## src/rtl/uop_sequencer.sv

```systemverilog
// ---------------------------------------------------------------------------
// uop_sequencer
//
// Microcode sequencer sitting behind the curve microprogram ROMs. It walks
// the ROM address, decodes each registered 20-bit micro-op, evaluates its
// execution condition against the compare flag, fires a one-cycle start
// strobe at the selected arithmetic unit and waits for that unit to finish
// before fetching the next word. A program ends on an RDY opcode or when the
// last ROM address would be stepped past.
//
// Ports:
//   clk        system clock
//   rst_n      asynchronous active-low reset
//   ena        start request, sampled only while idle
//   rdy        high when idle/finished, low while a program runs
//   uop_addr   ROM address
//   uop_data   ROM word, valid one cycle after uop_addr changes
//   unit_ena   one-hot start strobe: [0] CMP [1] MOV [2] MUL [3] ADD [4] SUB
//   unit_rdy   per-unit ready, high = idle/finished
//   sel_src_a  operand A selector from the executing micro-op
//   sel_src_b  operand B selector from the executing micro-op
//   sel_dst    destination selector from the executing micro-op
//   cmp_eq     compare result, valid when unit_rdy[0] rises
// ---------------------------------------------------------------------------
module uop_sequencer #(
    parameter int ADDR_W = 6,
    parameter int UOP_W  = 20
) (
    input  logic              clk,
    input  logic              rst_n,
    input  logic              ena,
    output logic              rdy,
    output logic [ADDR_W-1:0] uop_addr,
    input  logic [UOP_W-1:0]  uop_data,
    output logic [4:0]        unit_ena,
    input  logic [4:0]        unit_rdy,
    output logic [4:0]        sel_src_a,
    output logic [4:0]        sel_src_b,
    output logic [3:0]        sel_dst,
    input  logic              cmp_eq
);

    typedef enum logic [2:0] {
        S_IDLE,
        S_FETCH,
        S_DECODE,
        S_TRIGGER,
        S_WAIT
    } state_t;

    state_t            state_q, state_d;
    logic              rdy_q, rdy_d;
    logic [ADDR_W-1:0] addr_q, addr_d;
    logic [4:0]        unitSel_q, unitSel_d;
    logic [4:0]        selA_q, selA_d;
    logic [4:0]        selB_q, selB_d;
    logic [3:0]        dst_q, dst_d;
    logic              flag_q, flag_d;

    logic [3:0] opcode;
    logic [1:0] execCode;
    logic       condOk;
    logic [4:0] opUnit;
    logic       lastAddr;

    assign opcode   = uop_data[19:16];
    assign execCode = uop_data[1:0];
    assign lastAddr = (addr_q == {ADDR_W{1'b1}});

    // Execution condition against the compare flag.
    always_comb begin
        condOk = 1'b0;
        case (execCode)
            2'b00:   condOk = 1'b1;
            2'b01:   condOk = flag_q;
            2'b10:   condOk = ~flag_q;
            default: condOk = 1'b0;
        endcase
    end

    // Opcode to unit strobe; zero means RDY or NOP (no unit).
    always_comb begin
        opUnit = 5'b00000;
        case (opcode)
            4'd1:    opUnit = 5'b00001;
            4'd2:    opUnit = 5'b00010;
            4'd3:    opUnit = 5'b00100;
            4'd4:    opUnit = 5'b01000;
            4'd5:    opUnit = 5'b10000;
            default: opUnit = 5'b00000;
        endcase
    end

    // Next-state logic. Stepping past the last ROM address ends the program
    // instead of wrapping, both for skipped and executed micro-ops.
    always_comb begin
        state_d   = state_q;
        rdy_d     = rdy_q;
        addr_d    = addr_q;
        unitSel_d = unitSel_q;
        selA_d    = selA_q;
        selB_d    = selB_q;
        dst_d     = dst_q;
        flag_d    = flag_q;
        case (state_q)
            S_IDLE: begin
                if (ena) begin
                    flag_d  = 1'b0;
                    rdy_d   = 1'b0;
                    state_d = S_FETCH;
                end
            end
            S_FETCH: begin
                state_d = S_DECODE;
            end
            S_DECODE: begin
                if (opcode == 4'd0) begin
                    state_d = S_IDLE;
                    rdy_d   = 1'b1;
                    addr_d  = '0;
                end else if (!condOk || (opUnit == 5'b00000)) begin
                    if (lastAddr) begin
                        state_d = S_IDLE;
                        rdy_d   = 1'b1;
                        addr_d  = '0;
                    end else begin
                        addr_d  = addr_q + 1'b1;
                        state_d = S_FETCH;
                    end
                end else begin
                    unitSel_d = opUnit;
                    selA_d    = uop_data[15:11];
                    selB_d    = uop_data[10:6];
                    dst_d     = uop_data[5:2];
                    state_d   = S_TRIGGER;
                end
            end
            S_TRIGGER: begin
                state_d = S_WAIT;
            end
            S_WAIT: begin
                if ((unit_rdy & unitSel_q) != 5'b00000) begin
                    if (unitSel_q[0]) begin
                        flag_d = cmp_eq;
                    end
                    if (lastAddr) begin
                        state_d = S_IDLE;
                        rdy_d   = 1'b1;
                        addr_d  = '0;
                    end else begin
                        addr_d  = addr_q + 1'b1;
                        state_d = S_FETCH;
                    end
                end
            end
            default: begin
                state_d = S_IDLE;
                rdy_d   = 1'b1;
                addr_d  = '0;
            end
        endcase
    end

    // State and datapath registers.
    always_ff @(posedge clk or negedge rst_n) begin
        if (!rst_n) begin
            state_q   <= S_IDLE;
            rdy_q     <= 1'b1;
            addr_q    <= '0;
            unitSel_q <= 5'b00000;
            selA_q    <= 5'b00000;
            selB_q    <= 5'b00000;
            dst_q     <= 4'b0000;
            flag_q    <= 1'b0;
        end else begin
            state_q   <= state_d;
            rdy_q     <= rdy_d;
            addr_q    <= addr_d;
            unitSel_q <= unitSel_d;
            selA_q    <= selA_d;
            selB_q    <= selB_d;
            dst_q     <= dst_d;
            flag_q    <= flag_d;
        end
    end

    // The strobe is decoded from the state register so that a reset drops
    // it immediately, aborting a pending pulse.
    assign unit_ena  = (state_q == S_TRIGGER) ? unitSel_q : 5'b00000;
    assign rdy       = rdy_q;
    assign uop_addr  = addr_q;
    assign sel_src_a = selA_q;
    assign sel_src_b = selB_q;
    assign sel_dst   = dst_q;

endmodule
```

## config.mk

```make
export PLATFORM = ihp-sg13g2
export DESIGN_NAME = uop_sequencer
export DESIGN_NICKNAME = d
export VERILOG_FILES = /design/src/rtl/uop_sequencer.sv
export SDC_FILE = /design/constraint.sdc
export NUM_CORES = 1
export LEC_CHECK = 0
export BUFFER_PORTS_ARGS = -buffer_cell sg13g2_buf_2
export CAP_MARGIN = 10
export CORE_ASPECT_RATIO = 1.2
export CORE_MARGIN = 20
export CORE_UTILIZATION = 52
export CTS_BUF_LIST = sg13g2_buf_16
export DETAILED_ROUTE_END_ITERATION = 12
export GPL_TIMING_DRIVEN = 0
export PLACE_DENSITY = 0.92
export SETUP_SLACK_MARGIN = 0.3
export SLEW_MARGIN = 20
export SYNTH_ARGS = -nofsm -noshare
export SYNTH_HDL_FRONTEND = slang
export SYNTH_SLANG_ARGS = --single-unit
```

## constraint.sdc

```tcl
create_clock -name clk -period 1.3 [get_ports clk]
set_clock_uncertainty 0.1 [all_clocks]
set_input_delay 0.13 -clock clk [delete_from_list [all_inputs] [get_ports clk]]
set_output_delay 0.13 -clock clk [all_outputs]
set_load 0.05 [all_outputs]
```

## ihp-sg13g2_excerpts/config.mk

```make
# From ihp-sg13g2/config.mk (excerpt)
# The design's config.mk overrides what is set with ?=.
export DONT_USE_CELLS += \
sg13g2_lgcp_1 \
sg13g2_sighold \
sg13g2_slgcp_1 \
sg13g2_dfrbp_2
export CORE_MARGIN ?= 17.5
export PLACE_DENSITY ?= 0.65
export MIN_ROUTING_LAYER    ?= Metal2
export MAX_ROUTING_LAYER    ?= Metal5
```

## ihp-sg13g2_excerpts/tech.lef

```lef
# From ihp-sg13g2/lef/sg13g2_tech.lef (excerpt)
LAYER Metal2
  TYPE ROUTING ;
  DIRECTION VERTICAL ;
  PITCH 0.48 ;
  WIDTH 0.20 ;
END Metal2
LAYER Metal3
  TYPE ROUTING ;
  DIRECTION HORIZONTAL ;
  PITCH 0.42 ;
  WIDTH 0.20 ;
END Metal3
LAYER Metal4
  TYPE ROUTING ;
  DIRECTION VERTICAL ;
  PITCH 0.48 ;
  WIDTH 0.20 ;
END Metal4
LAYER Metal5
  TYPE ROUTING ;
  DIRECTION HORIZONTAL ;
  PITCH 0.42 ;
  WIDTH 0.20 ;
END Metal5
# From ihp-sg13g2/lef/sg13g2_stdcell.lef (excerpt)
SITE CoreSite
  CLASS CORE ;
  SIZE 0.48 BY 3.78 ;
END CoreSite
```

## ihp-sg13g2_excerpts/setRC.tcl

```tcl
# From ihp-sg13g2/setRC.tcl (excerpt)
# Resistance in kohm and capacitance in pF, per um of wire. Final timing uses extracted values instead.
set_layer_rc -layer Metal2 -resistance 2.53519E-03 -capacitance 1.69121E-04
set_layer_rc -layer Metal3 -resistance 1.54329E-03 -capacitance 1.82832E-04
set_layer_rc -layer Metal4 -resistance 6.31424E-04 -capacitance 1.66454E-04
set_layer_rc -layer Metal5 -resistance 6.84051E-04 -capacitance 8.57431E-05
set_wire_rc -signal -resistance 2.07259E-03 -capacitance 1.73072E-04
set_wire_rc -clock -resistance 2.48603E-03 -capacitance 1.44812E-04
```

## ihp-sg13g2_excerpts/cells.lib

```liberty
/* An excerpt, not the whole library; the values are those that the flow read. It holds, for a
   selection of cell families, the type with the most total area after synthesis. Some cells of the
   worst setup path after synthesis are included. Delay tables are given for some arcs of that path,
   cut to the rows and columns near its slews and loads. Where several tables fit an arc's edges,
   the slowest sets its delay; tables that set no delay on this path are left out. Everything else
   is left out. */
/* ihp-sg13g2/lib/sg13g2_stdcell_typ_1p20V_25C.lib */
library (sg13g2_stdcell_typ_1p20V_25C) {
  delay_model : table_lookup;
  capacitive_load_unit (1,pf);
  leakage_power_unit : "1pW";
  time_unit : "1ns";
  voltage_unit : "1V";
  input_threshold_pct_fall : 50;
  input_threshold_pct_rise : 50;
  nom_temperature : 25;
  nom_voltage : 1.2;
  output_threshold_pct_fall : 50;
  output_threshold_pct_rise : 50;
  slew_lower_threshold_pct_fall : 20;
  slew_lower_threshold_pct_rise : 20;
  slew_upper_threshold_pct_fall : 80;
  slew_upper_threshold_pct_rise : 80;
  operating_conditions (sg13g2_stdcell_typ_1p20V_25C) {
    process : 1;
    temperature : 25;
    voltage : 1.2;
  }
  lu_table_template (TIMING_DELAY_7x7ds1) {
    variable_1 : input_net_transition;
    variable_2 : total_output_net_capacitance;
  }
  cell (sg13g2_a21oi_1) {
    area : 9.072;
    pin (Y) {
      direction : "output";
      function : "!((A1*A2)+B1)";
      timing () {
        related_pin : "B1";
        timing_sense : negative_unate;
        timing_type : combinational;
        when : "(A1 * !A2)";
        cell_fall (TIMING_DELAY_7x7ds1) {
          index_1 ("0.0966, 0.174");
          index_2 ("0.001, 0.0234, 0.039");
          values ( \
            "0.0440485, 0.120523, 0.158282", \
            "0.0556424, 0.155019, 0.199287" \
          );
        }
      }
    }
    pin (A1) {
      direction : "input";
      capacitance : 0.00301392;
    }
    pin (A2) {
      direction : "input";
      capacitance : 0.00304949;
    }
    pin (B1) {
      direction : "input";
      capacitance : 0.00287829;
    }
  }
  cell (sg13g2_a221oi_1) {
    area : 14.5152;
    pin (Y) {
      direction : "output";
      function : "!((A1*A2)+(B1*B2)+C1)";
      timing () {
        related_pin : "B1";
        timing_sense : negative_unate;
        timing_type : combinational;
        when : "(A1 * !A2 * B2 * !C1)";
        cell_rise (TIMING_DELAY_7x7ds1) {
          index_1 ("0.0186, 0.0966");
          index_2 ("0.001, 0.0234, 0.039");
          values ( \
            "0.0954356, 0.296232, 0.433787", \
            "0.122105, 0.32595, 0.464102" \
          );
        }
      }
    }
    pin (A1) {
      direction : "input";
      capacitance : 0.00296655;
    }
    pin (A2) {
      direction : "input";
      capacitance : 0.00300247;
    }
    pin (B1) {
      direction : "input";
      capacitance : 0.00292453;
    }
    pin (B2) {
      direction : "input";
      capacitance : 0.00302059;
    }
    pin (C1) {
      direction : "input";
      capacitance : 0.0028559;
    }
  }
  cell (sg13g2_and3_1) {
    area : 12.7008;
    pin (X) {
      direction : "output";
      function : "(A*B*C)";
      timing () {
        related_pin : "A";
        timing_sense : positive_unate;
        timing_type : combinational;
        cell_rise (TIMING_DELAY_7x7ds1) {
          index_1 ("0.174, 0.3294, 0.6408");
          index_2 ("0.001, 0.0234");
          values ( \
            "0.144849, 0.222502", \
            "0.178454, 0.258423", \
            "0.226037, 0.313478" \
          );
        }
      }
      timing () {
        related_pin : "C";
        timing_sense : positive_unate;
        timing_type : combinational;
        cell_rise (TIMING_DELAY_7x7ds1) {
          index_1 ("0.0186, 0.0966, 0.174");
          index_2 ("0.001, 0.0234, 0.039");
          values ( \
            "0.102966, 0.178324, 0.22243", \
            "0.132, 0.208011, 0.252019", \
            "0.152779, 0.230248, 0.274508" \
          );
        }
      }
    }
    pin (A) {
      direction : "input";
      capacitance : 0.00253572;
    }
    pin (B) {
      direction : "input";
      capacitance : 0.00251441;
    }
    pin (C) {
      direction : "input";
      capacitance : 0.00252248;
    }
  }
  cell (sg13g2_and4_1) {
    area : 14.5152;
    cell_leakage_power : 151.909;
    pin (X) {
      direction : "output";
      function : "(A*B*C*D)";
    }
    pin (A) {
      direction : "input";
      capacitance : 0.00236977;
    }
    pin (B) {
      direction : "input";
      capacitance : 0.00249579;
    }
    pin (C) {
      direction : "input";
      capacitance : 0.00249119;
    }
    pin (D) {
      direction : "input";
      capacitance : 0.00249915;
    }
  }
  cell (sg13g2_dfrbpq_1) {
    area : 48.9888;
    cell_leakage_power : 510.516;
    pin (Q) {
      direction : "output";
      function : "IQ";
      timing () {
        related_pin : "CLK";
        timing_sense : non_unate;
        timing_type : rising_edge;
        cell_rise (TIMING_DELAY_7x7ds1) {
          index_1 ("0.0186, 0.0966");
          index_2 ("0.0648, 0.108, 0.18");
          values ( \
            "0.336742, 0.456284, 0.655461", \
            "0.374646, 0.494267, 0.693571" \
          );
        }
      }
    }
    pin (CLK) {
      direction : "input";
      capacitance : 0.00276968;
    }
    pin (D) {
      direction : "input";
      capacitance : 0.00141962;
    }
    pin (RESET_B) {
      direction : "input";
      capacitance : 0.00508666;
    }
    ff (IQ,IQN) {
      clear : "RESET_B'";
      clocked_on : "CLK";
      next_state : "D";
    }
  }
  cell (sg13g2_mux2_1) {
    area : 18.144;
    cell_leakage_power : 246.339;
    pin (X) {
      direction : "output";
      function : "(!S*A0)+(S*A1)";
    }
    pin (A0) {
      direction : "input";
      capacitance : 0.00278055;
    }
    pin (A1) {
      direction : "input";
      capacitance : 0.00288461;
    }
    pin (S) {
      direction : "input";
      capacitance : 0.00505031;
    }
  }
  cell (sg13g2_nand2_1) {
    area : 7.2576;
    pin (Y) {
      direction : "output";
      function : "!(A*B)";
      timing () {
        related_pin : "B";
        timing_sense : negative_unate;
        timing_type : combinational;
        cell_fall (TIMING_DELAY_7x7ds1) {
          index_1 ("0.0186, 0.0966");
          index_2 ("0.001, 0.0234");
          values ( \
            "0.0350609, 0.128175", \
            "0.0596944, 0.16506" \
          );
        }
      }
    }
    pin (A) {
      direction : "input";
      capacitance : 0.00288593;
    }
    pin (B) {
      direction : "input";
      capacitance : 0.00297812;
    }
  }
  cell (sg13g2_nor2_1) {
    area : 7.2576;
    cell_leakage_power : 82.9235;
    pin (Y) {
      direction : "output";
      function : "!(A+B)";
    }
    pin (A) {
      direction : "input";
      capacitance : 0.00304068;
    }
    pin (B) {
      direction : "input";
      capacitance : 0.00291906;
    }
  }
  cell (sg13g2_o21ai_1) {
    area : 9.072;
    cell_leakage_power : 126.64;
    pin (Y) {
      direction : "output";
      function : "!((A1+A2)*B1)";
    }
    pin (A1) {
      direction : "input";
      capacitance : 0.00337155;
    }
    pin (A2) {
      direction : "input";
      capacitance : 0.0033406;
    }
    pin (B1) {
      direction : "input";
      capacitance : 0.00320963;
    }
  }
}
```

* Cells and area after synthesis, for the excerpt's cell types
** Instances and area
- dfrbpq_1 :: number 30, area of all instances 1469.7 µm²
- mux2_1 :: number 12, area of all instances 217.7 µm²
- o21ai_1 :: number 24, area of all instances 217.7 µm²
- and4_1 :: number 6, area of all instances 87.1 µm²
- nor2_1 :: number 11, area of all instances 79.8 µm²
- nand2_1 :: number 7, area of all instances 50.8 µm²
- a21oi_1 :: number 5, area of all instances 45.4 µm²
- a221oi_1 :: number 2, area of all instances 29.0 µm²
- and3_1 :: number 2, area of all instances 25.4 µm²
- types not in the excerpt (23) :: number 60, area of all instances 649.4 µm²
- total :: number 159, area of all instances 2872.0 µm²

* Worst setup path after synthesis, arc by arc
Ideal clock, no wire load.
** Launch
- Kind :: reg-to-reg
- Launch clock arrival :: 0.0000 ns
** Arcs
- dfrbpq_1 :: pins CLK->Q, edges rise->rise, input transition 0.0000 ns, fanout 7, load 0.0671 pF, arc delay 0.3341 ns
- and3_1 :: pins A->X, edges rise->rise, input transition 0.2783 ns, fanout 4, load 0.0112 pF, arc delay 0.2033 ns
- and3_1 :: pins C->X, edges rise->rise, input transition 0.0691 ns, fanout 4, load 0.0122 pF, arc delay 0.1596 ns
- nand2_1 :: pins B->Y, edges rise->fall, input transition 0.0721 ns, fanout 1, load 0.0029 pF, arc delay 0.0607 ns
- a221oi_1 :: pins B1->Y, edges fall->rise, input transition 0.0677 ns, fanout 1, load 0.0030 pF, arc delay 0.1299 ns
- a21oi_1 :: pins B1->Y, edges rise->fall, input transition 0.1086 ns, fanout 1, load 0.0014 pF, arc delay 0.0474 ns
** End of the path
- Arrival time :: 0.9350 ns
- Required time :: 1.0723 ns
- Path slack :: 0.1373 ns

==> impl_metrics.json <==
{
  "slowest_stage": "dfrbpq_2",
  "tightest_slew_ns": 0.289,
  "power_frac_comb_pct": 37.3,
  "r2r-start": "state_q[0]",
  "pin_count": 55,
  "root_buffer": "buf_16",
  "synthMuxAreaShare_pct": 10.4,
  "cts.sinks": 30,
  "portBuffers": 54,
  "start_kind": "flop",
  "startpoint": "state_q[0]",
  "wl_per_cell_um": 30.0,
  "path_delay_family": "buffers and inverters",
  "synth_comb_area_leader": "simple AND/OR/NAND/NOR gates",
  "core_mm2": 0.00512,
  "p_total_w": 0.00530,
  "die-area_mm2": 0.0131,
  "seqPwrFrac_pct": 36.5,
  "finalMaxSlewViolations": 0,
  "critPathCaptureType": "flop",
  "routed_wl_um": 8110,
  "p_int_w": 0.00363,
  "gp_congestion": 0.526,
  "cts_tree": "done",
  "postSynthAreaPerCell_um2": 18.1,
  "rsz0062_at_grt": "true",
  "path_clk_slew_ns": 0.02,
  "path_max_fanout": 8,
  "holdWs_ns": 0.0726,
  "first_pass_iters": 4,
  "placementRows": 20,
  "ant_nets": 0,
  "drv_fanout": 0,
  "synth-seq-area-share_pct": 51.2,
  "taps": 0,
  "crit_type": "flop to flop",
  "holdCritPathClass": "primary input to flop",
  "path_cells": "inv_2 > nand2_1 > a221oi_1 > buf_4 > buf_8 > and4_1 > a21o_1",
  "numCtsBuffers": 9,
  "hold_end": "unitSel_q[2]",
  "switching_share_pct": 31.4,
  "avgViaCountPerCell": 6.40,
  "clkLatencyLatePin_ns": 0.16,
  "fp.dieH_um": 121,
  "synth_ff_type": "dfrbpq_1",
  "pre_cts_ws_ns": -0.172,
  "fin_crit_ns": 1.21,
  "setup_violations": 0,
  "status": "completed",
  "vdd_ir_drop_max_mv": 10.4,
  "wl_metal4_um": 611,
  "grt_pass1_wl_um": 10700,
  "grtUsageTotal_pct": 7.92,
  "die_x_um": 108,
  "slowest_delay_ns": 0.21,
  "synth_cells": 159,
  "dpl.hpwl_um": 4750,
  "relSlewSlack_pct": 88.5,
  "metal2_length_um": 4150,
  "antenna_found_initial": 0,
  "setup_tns_ns": 0,
  "num_vias": 1727,
  "ys_ff_latch": 30,
  "worst_slack_ns": 0.0850,
  "fmax_ghz": 0.823,
  "grt_pass1_vias": 1523,
  "power_switching_w": 0.00167,
  "overflow": 0,
  "drtIter0Drc": 142,
  "cellPowerDensity_mw_per_mm2": 1200,
  "holdPathStages": 2,
  "hp-start": "uop_data[18]",
  "n_antenna_cell": 0,
  "clockPowerShare_pct": 26.2,
  "synthSimpleGateAreaFrac_pct": 19.0,
  "ys_types": 32,
  "critPathBufInv": 3,
  "cp_data_arrival_time_ns": 1.16,
  "syn-cell-area_mm2": 0.00287,
  "required_ns": 1.24,
  "yosysWarnings": 1,
  "synth-compound-area-share_pct": 14.7,
  "start_util_pct": 56.1,
  "leakage_nw": 97.2,
  "grt_start_max_net_pins": 9,
  "synthXorXnorAreaFrac_pct": 0,
  "maxCapViolCount": 0,
  "synth_fp_nets": 188,
  "htree_levels": 3,
  "fin_nets": 294,
  "area_delta_synth_final_pct": 54.3,
  "r2r-end": "uop_addr[5]",
  "period_share_pct": 93.5,
  "route.metal3.wl_um": 3340,
  "clk_path_buf_depth": 2,
  "drc": 0,
  "finalHoldViolCount": 0,
  "r2r_cells": 7,
  "drive_gt1_share_pct": 41.9,
  "rrSetupSlack_ns": 0.09
}
==> worst reg2reg max path: cells and delay by family, from the launching register on <==
| family | cells | stage delay (ns) |
|---|---|---|
| compound gates | 2 | 0.23 |
| buf+inv | 3 | 0.33 |
| flops | 1 | 0.21 |
| simple gates | 2 | 0.23 |
==> state kept, by name, indices dropped and copies added (netlist names) <==
register,count
flag_q,1
rdy,1
sel_dst,4
sel_src_a,5
sel_src_b,5
state_q,3
unitSel_q,5
uop_addr,6
==> routing by layer <==
layer / track usage, % / part of all wire [%] / vias up
Metal5: 0 / 0 / -
Metal4: 0.373 / 7.5 / 0
Metal3: 10.5 / 41 / 99
Metal2: 22.2 / 51 / 807
Metal1: - / - / 821
==> cell usage in the layout, fill, tap and decap left out, types with 3 or more instances in the layout <==
master / n
mux2_1: 12
nand2_1: 5
nand4_1: 4
a21o_1: 6
inv_1: 16
buf_8: 13
buf_1: 29
nor2_2: 5
buf_16: 11
a21oi_1: 4
and4_1: 6
nor2_1: 7
a22oi_1: 5
and2_1: 7
buf_2: 54
o21ai_1: 24
dfrbpq_2: 11
mux2_2: 4
dfrbpq_1: 19
or2_1: 3
nand2_2: 3
==> synth_stat cells (all sizes together), types with 2 or more instances <==
library cell / n / area, um^2
a21o: 6 / 76.2
a21oi: 5 / 45.4
a221oi: 2 / 29.0
a22oi: 5 / 54.2
and2: 9 / 83.5
and3: 2 / 25.4
and4: 6 / 87.1
buf: 5 / 78.0
dfrbpq: 30 / 1470
inv: 11 / 59.9
mux2: 16 / 298
nand2: 8 / 61.7
nand2b: 2 / 23.6
nand3: 2 / 18.1
nand4: 4 / 43.5
nor2: 12 / 90.7
nor2b: 2 / 18.1
nor3: 2 / 25.4
o21ai: 24 / 218
or2: 3 / 27.2
==> power by group through the flow <==
stage          registers [W]  clock network (W)  logic, W
6_report             0.00194            0.00139   0.00198
5_1_grt              0.00195            0.00143   0.00208
4_1_cts              0.00191            0.00139   0.00173
3_5_place_dp         0.00191                  0   0.00145
3_3_place_gp         0.00190                  0   0.00141
2_1_floorplan        0.00225                  0  0.000673
==> what timing repair did <==
action	CTS	global route
endpoints found under the setup margin	33	35
cloned	0	0
pin swaps	16	18
resized for setup	36	21
hold buffers	0	0
setup buffers	25	8
==> cell type report <==
type | count | area [um^2]
timing repair buffer | 95 | 1020
inverter | 11 | 67.1
buffer | 5 | 109
fill | 148 | 686
multi-input combinational | 113 | 1300
sequential | 30 | 1490
clock buffer | 9 | 408
clock inverter | 7 | 38.1
==> cell families after synthesis <==
logic type / after synthesis
buffers and inverters: 16
multiplexers: 16
AND/OR/NAND/NOR: 55
AO/OA/AOI/OAI: 42
flip-flops: 30
==> metrics by stage <==
step                      instances  instance area (um^2)  utilization [%]
final                           270                  4430             86.6
after detailed placement        221                  3430             67.0
after global routing            270                  4430             86.6
after global placement          213                  3370             65.9
after floorplan                 159                  2880                -
after CTS                       262                  4240             82.9
==> worst max path at each step <==
| stage | endpoint | cells past startpoint |
|---|---|---|
| final | uop_addr[5] | 7 |
| after global routing | uop_addr[5] | 7 |
| after CTS | uop_addr[1] | 7 |
| after detailed placement | sel_src_a[1] | 6 |
| after global placement | state_q[0] | 7 |
| after floorplan | uop_addr[5] | 6 |
Power figures use the tool's default switching activity.
